`config.mk`:
```
export PLATFORM = ihp-sg13g2
export DESIGN_NAME = coin_acceptor
export DESIGN_NICKNAME = d
export VERILOG_FILES = /design/src/rtl/coin_pkg.sv /design/src/rtl/coin_debounce.sv /design/src/rtl/coin_acceptor.sv
export SDC_FILE = /design/constraint.sdc
export NUM_CORES = 1
export LEC_CHECK = 0
export ABC_AREA = 1
export CORE_UTILIZATION = 40
export DETAILED_ROUTE_END_ITERATION = 10
export DONT_BUFFER_PORTS = 1
export HOLD_SLACK_MARGIN = 0.05
export PLACE_DENSITY = 0.55
export SKIP_LAST_GASP = 1
export SLEW_MARGIN = 10
export SYNTH_ARGS = -nofsm -noshare
export SYNTH_HDL_FRONTEND = slang
export SYNTH_SLANG_ARGS = --single-unit
```
`constraint.sdc`:
```
create_clock -name clk50m -period 2.3 [get_ports clk50m]
set_clock_uncertainty 0.2 [all_clocks]
set_input_delay 0.23 -clock clk50m [delete_from_list [all_inputs] [get_ports clk50m]]
set_output_delay 0.23 -clock clk50m [all_outputs]
set_load 0.1 [all_outputs]
```
`src/rtl/coin_pkg.sv`:
```
// rtl/coin_pkg.sv - coin codes, channel indices and default sizing for the coin acceptor
package coin_pkg;

  typedef enum logic [1:0] {
    COIN_NONE     = 2'b00,
    COIN_PENNY    = 2'b01,
    COIN_HAPENNY  = 2'b10,
    COIN_FARTHING = 2'b11
  } coin_t;

  localparam int CH_PENNY    = 0;
  localparam int CH_HAPENNY  = 1;
  localparam int CH_FARTHING = 2;

  localparam int DEB_CYCLES_DEF = 500000;
  localparam int DEPTH_DEF      = 4;

  function automatic logic f_multi(input logic [2:0] presses);
    return (presses[0] & presses[1]) | (presses[0] & presses[2]) | (presses[1] & presses[2]);
  endfunction

endpackage

```
`src/rtl/coin_debounce.sv`:
```
// rtl/coin_debounce.sv - 2-flop synchroniser, counter debouncer and registered press-edge pulse
module coin_debounce #(
  parameter int DEB_CYCLES = 4
) (
  input  logic clk50m,
  input  logic res,
  input  logic raw,
  output logic level,
  output logic press
);

  localparam int CW = $clog2(DEB_CYCLES);
  localparam logic [CW-1:0] C_MAX = CW'(DEB_CYCLES - 1);

  logic          r_sync1;
  logic          r_sync2;
  logic [CW-1:0] r_cnt;
  logic          r_level;
  logic          r_level_d;
  logic          r_press;

  always_ff @(posedge clk50m) begin
    if (res) begin
      r_sync1   <= 1'b0;
      r_sync2   <= 1'b0;
      r_cnt     <= '0;
      r_level   <= 1'b0;
      r_level_d <= 1'b0;
      r_press   <= 1'b0;
    end else begin
      r_sync1   <= raw;
      r_sync2   <= r_sync1;
      r_level_d <= r_level;
      r_press   <= r_level & ~r_level_d;
      // any sample matching the current level restarts the stability window
      if (r_sync2 == r_level) begin
        r_cnt <= '0;
      end else if (r_cnt == C_MAX) begin
        r_level <= r_sync2;
        r_cnt   <= '0;
      end else begin
        r_cnt <= r_cnt + CW'(1);
      end
    end
  end

  assign level = r_level;
  assign press = r_press;

endmodule

```
`src/rtl/coin_acceptor.sv`:
```
// rtl/coin_acceptor.sv - debounced coin buttons queued in a fall-through FIFO with valid/ready output
// Optional build macro COIN_MULTI_REJECT_EN: reject simultaneous multi-coin presses instead of prioritising.
module coin_acceptor
  import coin_pkg::*;
#(
  parameter int DEB_CYCLES = DEB_CYCLES_DEF,
  parameter int DEPTH      = DEPTH_DEF
) (
  input  logic                     clk50m,
  input  logic                     res,
  input  logic [2:0]               coin_raw,
  input  logic                     coin_ready,
  output logic                     coin_valid,
  output logic [1:0]               coin_code,
  output logic [$clog2(DEPTH):0]   fifo_count,
  output logic                     overflow,
  output logic                     reject
);

  localparam int AW = $clog2(DEPTH);
  localparam logic [AW:0] C_FULL = (AW+1)'(DEPTH);

  logic [2:0]    w_level;
  logic [2:0]    w_press;
  logic          w_unused_level;
  logic          w_push_req;
  coin_t         w_push_code;
  logic          w_multi;
  logic          w_valid;
  logic          w_full;
  logic          w_pop;
  logic          w_push;

  logic [1:0]    r_mem [DEPTH];
  logic [AW-1:0] r_wptr;
  logic [AW-1:0] r_rptr;
  logic [AW:0]   r_count;
  logic          r_overflow;
  logic          r_reject;

  for (genvar g = 0; g < 3; g++) begin : g_deb
    coin_debounce #(.DEB_CYCLES(DEB_CYCLES)) u_deb (
      .clk50m (clk50m),
      .res    (res),
      .raw    (coin_raw[g]),
      .level  (w_level[g]),
      .press  (w_press[g])
    );
  end

  assign w_unused_level = ^w_level;

  always_comb begin
    w_push_req  = 1'b0;
    w_push_code = COIN_NONE;
    w_multi     = 1'b0;
`ifdef COIN_MULTI_REJECT_EN
    if (f_multi(w_press)) begin
      w_multi = 1'b1;
    end else if (|w_press) begin
      w_push_req  = 1'b1;
      w_push_code = w_press[CH_PENNY]   ? COIN_PENNY :
                    w_press[CH_HAPENNY] ? COIN_HAPENNY : COIN_FARTHING;
    end
`else
    if (w_press[CH_PENNY]) begin
      w_push_req  = 1'b1;
      w_push_code = COIN_PENNY;
    end else if (w_press[CH_HAPENNY]) begin
      w_push_req  = 1'b1;
      w_push_code = COIN_HAPENNY;
    end else if (w_press[CH_FARTHING]) begin
      w_push_req  = 1'b1;
      w_push_code = COIN_FARTHING;
    end
`endif
  end

  assign w_valid = (r_count != '0);
  assign w_full  = (r_count == C_FULL);
  assign w_pop   = w_valid & coin_ready;
  // a full FIFO still accepts a push when the head leaves in the same cycle
  assign w_push  = w_push_req & (~w_full | w_pop);

  always_ff @(posedge clk50m) begin
    if (res) begin
      r_wptr     <= '0;
      r_rptr     <= '0;
      r_count    <= '0;
      r_overflow <= 1'b0;
      r_reject   <= 1'b0;
    end else begin
      r_reject <= w_multi;
      if (w_push_req & w_full & ~w_pop) r_overflow <= 1'b1;
      if (w_push) begin
        r_mem[r_wptr] <= w_push_code;
        r_wptr        <= r_wptr + AW'(1);
      end
      if (w_pop) r_rptr <= r_rptr + AW'(1);
      case ({w_push, w_pop})
        2'b10:   r_count <= r_count + (AW+1)'(1);
        2'b01:   r_count <= r_count - (AW+1)'(1);
        default: r_count <= r_count;
      endcase
    end
  end

  assign coin_valid = w_valid;
  assign coin_code  = w_valid ? r_mem[r_rptr] : 2'b00;
  assign fifo_count = r_count;
  assign overflow   = r_overflow;
`ifdef COIN_MULTI_REJECT_EN
  assign reject     = r_reject;
`else
  assign reject     = 1'b0;
`endif

endmodule

```
After elaboration in Yosys (flattened, before gate mapping)
Memories as Yosys holds them, arrays and structs flattened. A register that Yosys moved wholly into a read port is not among the register bits.
Cells that the tools add are included.
{ "word_totals": {"reg_bits": 80, "ram_bits": 8, "wordCells": 76, "mem_count": 1} }
{ "classes": {"n_addsub": 7, "n_eq_ne": 9, "n_mux": 13, "bitwise_logic": 16, "reduce_logical": 8} }
{ "mem_list": {"columns": ["memory", "depth", "width", "rd", "rd_clocked_by_memory_dff", "wr", "line_no", "rtl"], "rows": [
  ["r_mem", 4, 2, 1, 1, 1, "coin_acceptor.sv:34", "logic [1:0] r_mem [DEPTH];"]
]} }
{ "op_table": {"columns": ["cell", "count"], "rows": [
  ["$add 19x1->19 const B", 3],
  ["$eq 19x19->1 const B", 3],
  ["$mux 2", 6],
  ["$reduce_or 3->1", 3],
  ["$not 1->1", 8],
  ["$and 1x1->1", 7],
  ["$mux 1", 6],
  ["$pmux 3 s2", 1],
  ["$reduce_and 2->1", 3],
  ["$add 2x1->2 const B", 2],
  ["$add 3x1->3 const B", 1],
  ["$eq 1x1->1", 3],
  ["$eq 3x3->1 const B", 1],
  ["$reduce_bool 3->1", 1],
  ["$sub 3x1->3 const B", 1],
  ["$eq 2x1->1 const B", 1],
  ["$eq 2x2->1 const B", 1],
  ["$reduce_bool 2->1", 1],
  ["$or 1x1->1", 1]
]} }

Logic depth before layout (Yosys ltp)
Gate-level depths: netlist of the first run.
{ "depth": {"depth_word": 7, "ltp_mapped": 13, "mapped_depth_nobuf": 13} }

Modules after synthesis
Synthesis of the first run repeated with hierarchy kept, for this count alone.
{ "hier_totals": {"hier_cells": 473, "area_unflattened_um2": 7607.8} }
{ "modules_own_cells": {"columns": ["module", "n_inst", "cells_each", "area_per_inst_um2", "seq_area_each_um2"], "rows": [
  ["coin_debounce", 3, 118, 1961.4, 1175.7],
  ["coin_acceptor", 1, 119, 1723.7, 881.8]
]} }

Worst setup path before layout of the first run
OpenSTA, ideal clock, no wires.
{ "synth_timing": {"path_kind": "reg2reg", "from": "register r_count[1] (netlist: fifo_count[1])", "to": "register r_count[2] (netlist: fifo_count[2])", "setup_ns": 0.128, "arrival_ns": 1.739, "path_slack_ns": 0.233, "path_stages_with_launch": 9, "n_path_buf": 0, "period_less_slack_ns": 2.067, "cell_sequence": "dfrbpq_1 > nor2_1 > nand2_1 > nand2_1 > inv_1 > nor2_1 > o21ai_1 > o21ai_1 > a21oi_1"} }
{ "synth_between": {"elab_chain_cells": 6} }
{ "synth_rtl": {"columns": ["element", "line_no", "rtl"], "rows": [
  ["start, declared", "coin_acceptor.sv:37", "logic [AW:0] r_count;"],
  ["start signal, assigned", "coin_acceptor.sv:101", "2'b10: r_count <= r_count + (AW+1)'(1);"],
  ["start signal, assigned", "coin_acceptor.sv:102", "2'b01: r_count <= r_count - (AW+1)'(1);"],
  ["start signal, assigned", "coin_acceptor.sv:103", "default: r_count <= r_count;"],
  ["$reduce_bool 3->1 *", "coin_acceptor.sv:79", "assign w_valid = (r_count != '0);"],
  ["net coin_valid", "coin_acceptor.sv:13", "output logic coin_valid,"],
  ["$and 1x1->1 *", "coin_acceptor.sv:81", "assign w_pop = w_valid & coin_ready;"],
  ["$or 1x1->1", "coin_acceptor.sv:83", "assign w_push = w_push_req & (~w_full | w_pop);"],
  ["$and 1x1->1", "coin_acceptor.sv:83", null],
  ["$eq 2x1->1 / $eq 2x2->1 (equally long branches)", "coin_acceptor.sv:100", "case ({w_push, w_pop})"],
  ["$pmux 3 s2 / $reduce_bool 2->1 (equally long branches)", null, null]
]} }
The timed path passes the listed nets; every way through them passes the cells marked *.
A chain may end at the register's enable or synchronous reset.

Worst setup path after layout of the first run
{ "layout_timing": {"from": "register r_count[2] (netlist: fifo_count[2])", "to": "output coin_code[1]"} }
{ "layout_between": {"elab_chain_cells": 2} }
{ "layout_rtl": {"columns": ["element", "line_no", "rtl"], "rows": [
  ["$reduce_bool 3->1", "coin_acceptor.sv:79", null],
  ["$mux 2", "coin_acceptor.sv:109", "assign coin_code = w_valid ? r_mem[r_rptr] : 2'b00;"],
  ["end, declared", "coin_acceptor.sv:14", "output logic [1:0] coin_code,"]
]} }
Every way passes these cells.

==> qor.csv, run 1 <==
stage,metric,value,unit
status,status,"complete, but fails checks",
status,failing checks,fanout limit,
sta,setup slack after layout,0.316,ns
logic_synthesis,synth unique cells,27,
clocking,total CTS buffers,17,
die,Vert. Die Dim,171,um
sta,Slew @ Worst Pin,0.457,ns
logic_synthesis,synth top area cells,"dfrbpq_1, nor2_1, nor3_1",
clocking,CTS H-Tree Depth,4,
sta,Achievable Freq,504,MHz
sta,RSZ-0062 raised after global routing,no,
drt,Antenna Violating Nets Remaining,0,
drt,Via density,5.11,
logic_synthesis,Yosys reg bits,90,
drt,Metal2 WL,4.99,mm
logic_synthesis,post-synthesis sequential area ratio,0.598,
sta,Final Setup Violations,0,
sta,Final TNS setup,0,ns
placed_design,dpl ws,0.348,ns
finish,ant diodes,0,
min_path,Hold WC Path Type,reg -> reg,
drt,# DRC,0,
sta,relative slew slack,0.818,
placed_design,GP Congestion,0.448,
sta,Final Hold Viols,0,
pwr,leakage,605,nW
die,Initial Util,0.412,
worst_setup_path,worst path required time,1.87,ns
worst_setup_path,CP Capture Type,output port,
drt,total detailed-routing wirelength,9.33,mm
grt,grt ovf,0,
worst_setup_path,WS Path Type,reg -> out,
logic_synthesis,Synth top area share,0.598,
finish,fraction of layout cells with a size suffix above 1,0.0624,
sta,max-fanout violation count,1,
drt,vias post-DR,2951,
grt,total track usage,0.0462,
grt,largest net degree at the start of global routing,26,
die,DIE AREA,29200,um^2
finish,nets@finish,579,
clocking,Clock Latency Late Sink,0.33,ns
die,IO Pins,14,
finish,"non-filler cells, final",577,
drt,DRT Pass-1 Iters,4,
clocking,Sink Count,90,
placed_design,placed insts,541,
pwr,PwrDens,406,nW/um^2
logic_synthesis,ys flop type,dfrbpq_1,
die,Tap Cells,0,
job,MaxCap Viol Count,0,
drt,Metal4 wirelength from detailed routing,81,um
placed_design,IO buf count,0,
grt,initial antenna violation count,0,
sta,Final Slew Violations,0,
drt,DRT iter0 DRCs,108,
drt,Metal3 wire len,4.24,mm
finish,most frequent cells in the layout,"dfrbpq_1, tiehi, inv_1",
worst_setup_path,Worst setup SP type,flip-flop,
logic_synthesis,Post-Syn Area per Cell,16.5,um^2
finish,P&R area growth vs syn,17.3,%
finish,Final Util,0.483,
placed_design,DP HPWL,6.80,mm
grt,global-route wire length before repair,15.7,mm
sta,minimum clock period,1.98,ns
clocking,"Clk pin slew, worst setup/hold paths",0.03,ns
logic_synthesis,Synth area leader,dfrbpq_1,
worst_setup_path,Worst Path Arrival,1.55,ns
worst_setup_path,Crit Path Max Fanout,5,
grt,number of global-route vias before repair,2975,
worst_setup_path,FF-to-FF setup slack,0.38,ns
clocking,CTS tree,built,
die,Die X,171,um
clocking,CTS root buf,buf_4,
pwr,maximum vdd ir drop,7.84,mV
pwr,Final Power,0.00351,W
logic_synthesis,Ys Warns,1,
die,standard-cell row count,35,
logic_synthesis,Synth Instances,448,
clocking,Clock Path Buffers,2,
sta,final period utilization,0.863,
logic_synthesis,Syn Std Cell Area,7380,um^2
drt,WL per Instance,16.2,um
die,core area,17900,um^2
critical path, cell delays in order (launching register included):
cell and delay [ns]:
dfrbpq_1 0.18, buf_1 0.36, inv_1 0.21, a22oi_1 0.11, buf_1 0.36
Yosys cell counts, types with 5 or more instances:
| master | count |
|---|---|
| a21oi_1 | 18 |
| and2_1 | 6 |
| buf_1 | 6 |
| dfrbpq_1 | 90 |
| inv_1 | 69 |
| nand2_1 | 35 |
| nand2_2 | 5 |
| nand4_1 | 10 |
| nor2_1 | 74 |
| nor2b_1 | 15 |
| nor2b_2 | 5 |
| nor3_1 | 58 |
| nor3_2 | 6 |
| nor4_1 | 7 |
| o21ai_1 | 21 |
routing by layer:
| metal | vias to the layer above | global-route usage | part of all wire |
|---|---|---|---|
| Metal1 | 1691 | - | - |
| Metal2 | 1246 | 0.113 | 0.54 |
| Metal3 | 11 | 0.0755 | 0.45 |
| Metal4 | 3 | 0 | 0.0087 |
| Metal5 | - | 0 | 0.0013 |
registers in the layout (all words and copies together), names as in the netlist, named ones only:
signal / flops
g_deb.u_deb.level: 3
r_wptr: 2
overflow: 1
r_rptr: 2
g_deb.u_deb.r_sync2: 3
g_deb.u_deb.r_level_d: 3
r_mem: 8
g_deb.u_deb.r_cnt: 57
fifo_count: 3
g_deb.u_deb.press: 3
g_deb.u_deb.r_sync1: 3
metrics by stage:
stage	hold WS, ns	instance area, um^2
2_1_floorplan	0.0218	8020
3_3_place_gp	0.0265	8050
3_5_place_dp	0.0303	8050
4_1_cts	0.0544	8620
5_1_grt	0.0649	8650
6_report	0.0593	8650
worst paths after layout:
path	start	end	cells past startpoint
worst max-delay path	fifo_count[2]$_SDFFE_PP0P_	coin_code[1]	4
worst min-delay path	g_deb[0].u_deb.r_sync1$_SDFF_PP0_	g_deb[0].u_deb.r_sync2$_SDFF_PP0_	1
worst max register to register	g_deb[0].u_deb.r_cnt[0]$_SDFF_PP0_	g_deb[0].u_deb.r_cnt[18]$_SDFF_PP0_	13
worst min register to register	g_deb[0].u_deb.r_sync1$_SDFF_PP0_	g_deb[0].u_deb.r_sync2$_SDFF_PP0_	1
layout make-up:
type                            instances  area (um^2)
Inverter                               69          376
Clock inverter                          6         32.7
Clock buffer                           17          392
Multi-Input combinational cell        281         2530
Sequential cell                        90         4410
Fill cell                            1058         9260
Tie cell                               91          660
Timing Repair Buffer                   23          249
kinds of logic after synthesis:
| logic type | after synthesis | synth area share |
|---|---|---|
| AO/OA/AOI/OAI | 42 | 0.0526 |
| flip-flops | 90 | 0.598 |
| buffers and inverters | 75 | 0.0568 |
| other | 2 | 0.00197 |
| multiplexers | 4 | 0.00984 |
| AND/OR/NAND/NOR | 235 | 0.281 |
power breakdown:
part / switching [W] / internal [W] / total (W)
Clock: 0.000390 / 0.000532 / 0.000922
Combinational: 0.000321 / 0.0000713 / 0.000392
Sequential: 0.0000178 / 0.00218 / 0.00220
Total: 0.000728 / 0.00279 / 0.00351
repair_timing:
item / CTS / global route
hold endpoints to repair: 43 / 0
hold buffers: 9 / 0
gates resized for setup: 0 / 0
endpoints found under the setup margin: 0 / 0
setup buffers: 0 / 0
Note: power is estimated with default switching activity, not from simulation.
==> run 2: changes to the inputs <==
==> constraint.sdc (replaced) <==
create_clock -name clk50m -period 2.3 [get_ports clk50m]
set_clock_uncertainty 0.2 [all_clocks]
set_input_delay 0.115 -clock clk50m [delete_from_list [all_inputs] [get_ports clk50m]]
set_output_delay 0.115 -clock clk50m [all_outputs]
set_load 0.1 [all_outputs]
==> run 2 against run 1 <==
The run still ends with fanout limit unresolved; global-route usage about the same; clock-buffer cell count stayed put; largest power group unchanged; non-clock buffer count increased by 3; routed wire length is 0.83% higher; highest routed layer unchanged; die area stayed put; power rose by 0.18%; sequential power hardly changed.
==> qor.csv, run 2 (synthesized netlist as in run 1, its figures left out) <==
stage,metric,value,unit
status,status,"complete, but fails checks",
status,failing checks,fanout limit,
sta,Slew @ Worst Pin,0.457,ns
finish,"Design Area, Final",8700,um^2
placed_design,placed cell area,8050,um^2
pwr,leakage,603,nW
sta,Final Hold Viols,0,
pwr,Final Power,0.00352,W
min_path,Hold WC Path Type,reg -> reg,
placed_design,placed insts,541,
drt,Metal4 wirelength from detailed routing,71,um
worst_setup_path,Worst Path Arrival,1.93,ns
grt,number of global-route vias before repair,2990,
die,Initial Util,0.412,
job,MaxCap Viol Count,0,
finish,Layout fillers,1058,
sta,Hold Slack,0.0584,ns
worst_setup_path,crit path cell chain,nand2_2 > nor2b_2 > nand2_2 > nor2b_2 > nand2_2 > nor2b_2 > nand2_2 > nor2b_2 > nand4_1 > nor4_2 > nand2_1 > nand2_1 > nor2b_1,
drt,DRT Pass-1 Iters,4,
finish,number of flip-flops in the largest register,57,
sta,relative slew slack,0.818,
drt,DRT iter0 DRCs,104,
die,IO Pins,14,
worst_setup_path,CP max stage delay,0.29,ns
drt,Antenna Violating Nets Remaining,0,
grt,global-route wire length before repair,15.8,mm
drt,Metal2 WL,5.08,mm
clocking,CTS H-Tree Depth,4,
finish,Largest regs,"g_deb.u_deb.r_cnt: 57 flops, r_mem: 8 flops",
die,DIE AREA,29200,um^2
grt,total track usage,0.0463,
sta,RSZ-0062 raised after global routing,no,
die,core area,17900,um^2
clocking,Clock Latency Late Sink,0.33,ns
drt,# DRC,0,
worst_setup_path,FF-to-FF setup slack,0.38,ns
drt,vias post-DR,2964,
die,Die X,171,um
worst_setup_path,worst path required time,2.31,ns
grt,largest net degree at the start of global routing,26,
clocking,total CTS buffers,17,
drt,Via density,5.11,
worst_setup_path,CP Capture Type,flip-flop,
sta,Final TNS setup,0,ns
worst_setup_path,Worst setup SP type,flip-flop,
worst_setup_path,cell count along the critical path,13,
worst_setup_path,"delay-heaviest family, CP",simple AND/OR/NAND/NOR gates,
sta,Final Setup Violations,0,
finish,Biggest register,g_deb.u_deb.r_cnt,
worst_setup_path,Buf/Inv on CP,0,
clocking,CTS root buf,buf_4,
die,Vert. Die Dim,171,um
pwr,maximum vdd ir drop,7.84,mV
sta,Achievable Freq,521,MHz
clocking,Sink Count,90,
sta,max-fanout violation count,1,
clocking,CTS tree,built,
drt,total detailed-routing wirelength,9.41,mm
finish,most frequent cells in the layout,"dfrbpq_1, tiehi, inv_1",
sta,minimum clock period,1.92,ns
placed_design,GP Congestion,0.448,
worst_setup_path,WS Path Type,reg -> reg,
clocking,Clock Path Buffers,2,
sta,final period utilization,0.834,
finish,ant diodes,0,
placed_design,DP HPWL,6.80,mm
drt,WL per Instance,16.2,um
drt,Metal3 wire len,4.24,mm
finish,nets@finish,582,
sta,Final Slew Violations,0,
pwr,PwrDens,405,nW/um^2
finish,P&R area growth vs syn,18.0,%
grt,initial antenna violation count,0,
worst_setup_path,Worst R2R Path Depth,13,
clocking,"Clk pin slew, worst setup/hold paths",0.04,ns
worst_setup_path,Crit Path Max Fanout,6,
placed_design,IO buf count,0,
die,Tap Cells,0,
finish,"non-filler cells, final",580,
finish,fraction of layout cells with a size suffix above 1,0.0621,
die,standard-cell row count,35,
worst_setup_path,CP max-delay cell,nor4_2,
grt,grt ovf,0,
min_path,WHS Path Cells,1,
-- run 2: cell types whose count changed in the layout (fill, tap and decap cells not counted) --
cell	before	now
dlygate4sd3_1	9	12
-- run 2: where the power goes --
part	internal, W	total, W	switching (W)
sequential	0.00218	0.00220	0.0000179
clock	0.000532	0.000925	0.000392
combinational	0.0000740	0.000396	0.000322
-- run 2: metal layers --
metal	vias up	global-route usage	share of wire
Metal1	1696	-	-
Metal2	1256	0.114	0.54
Metal3	9	0.0755	0.45
Metal4	3	0	0.0075
Metal5	-	0	0.0013
-- run 2: final timing paths --
check,start,endpoint
worst max-delay path,g_deb[0].u_deb.r_cnt[0]$_SDFF_PP0_,g_deb[0].u_deb.r_cnt[18]$_SDFF_PP0_
worst min-delay path,g_deb[0].u_deb.r_sync1$_SDFF_PP0_,g_deb[0].u_deb.r_sync2$_SDFF_PP0_
worst max register to register,g_deb[0].u_deb.r_cnt[0]$_SDFF_PP0_,g_deb[0].u_deb.r_cnt[18]$_SDFF_PP0_
worst min register to register,g_deb[0].u_deb.r_sync1$_SDFF_PP0_,g_deb[0].u_deb.r_sync2$_SDFF_PP0_
-- run 2: what timing repair did --
item / in CTS / in global routing
endpoints found under the hold margin: 56 / 1
setup buffers: 0 / 0
resized for setup: 0 / 0
hold buffers: 11 / 1
-- run 2: worst reg2reg max path, delay by kind of cell (launching register included) --
kind          cells  stage delay, ns
simple gates     13            1.39
flops             1            0.21
-- run 2: area by class of cell --
| class | instances | area (um^2) | share of cell area |
|---|---|---|---|
| Tie cell | 91 | 660 | 0.0759 |
| Sequential cell | 90 | 4410 | 0.507 |
| Clock inverter | 6 | 32.7 | 0.00375 |
| Clock buffer | 17 | 392 | 0.0450 |
| Multi-Input combinational cell | 281 | 2530 | 0.291 |
| Inverter | 69 | 376 | 0.0432 |
| Timing Repair Buffer | 26 | 298 | 0.0342 |
-- run 2: metrics by stage --
stage	setup WS, ns	util
after floorplan	0.233	-
after global placement	0.420	0.450
after detailed placement	0.348	0.450
after CTS	0.326	0.483
after global routing	0.110	0.486
final	0.382	0.486
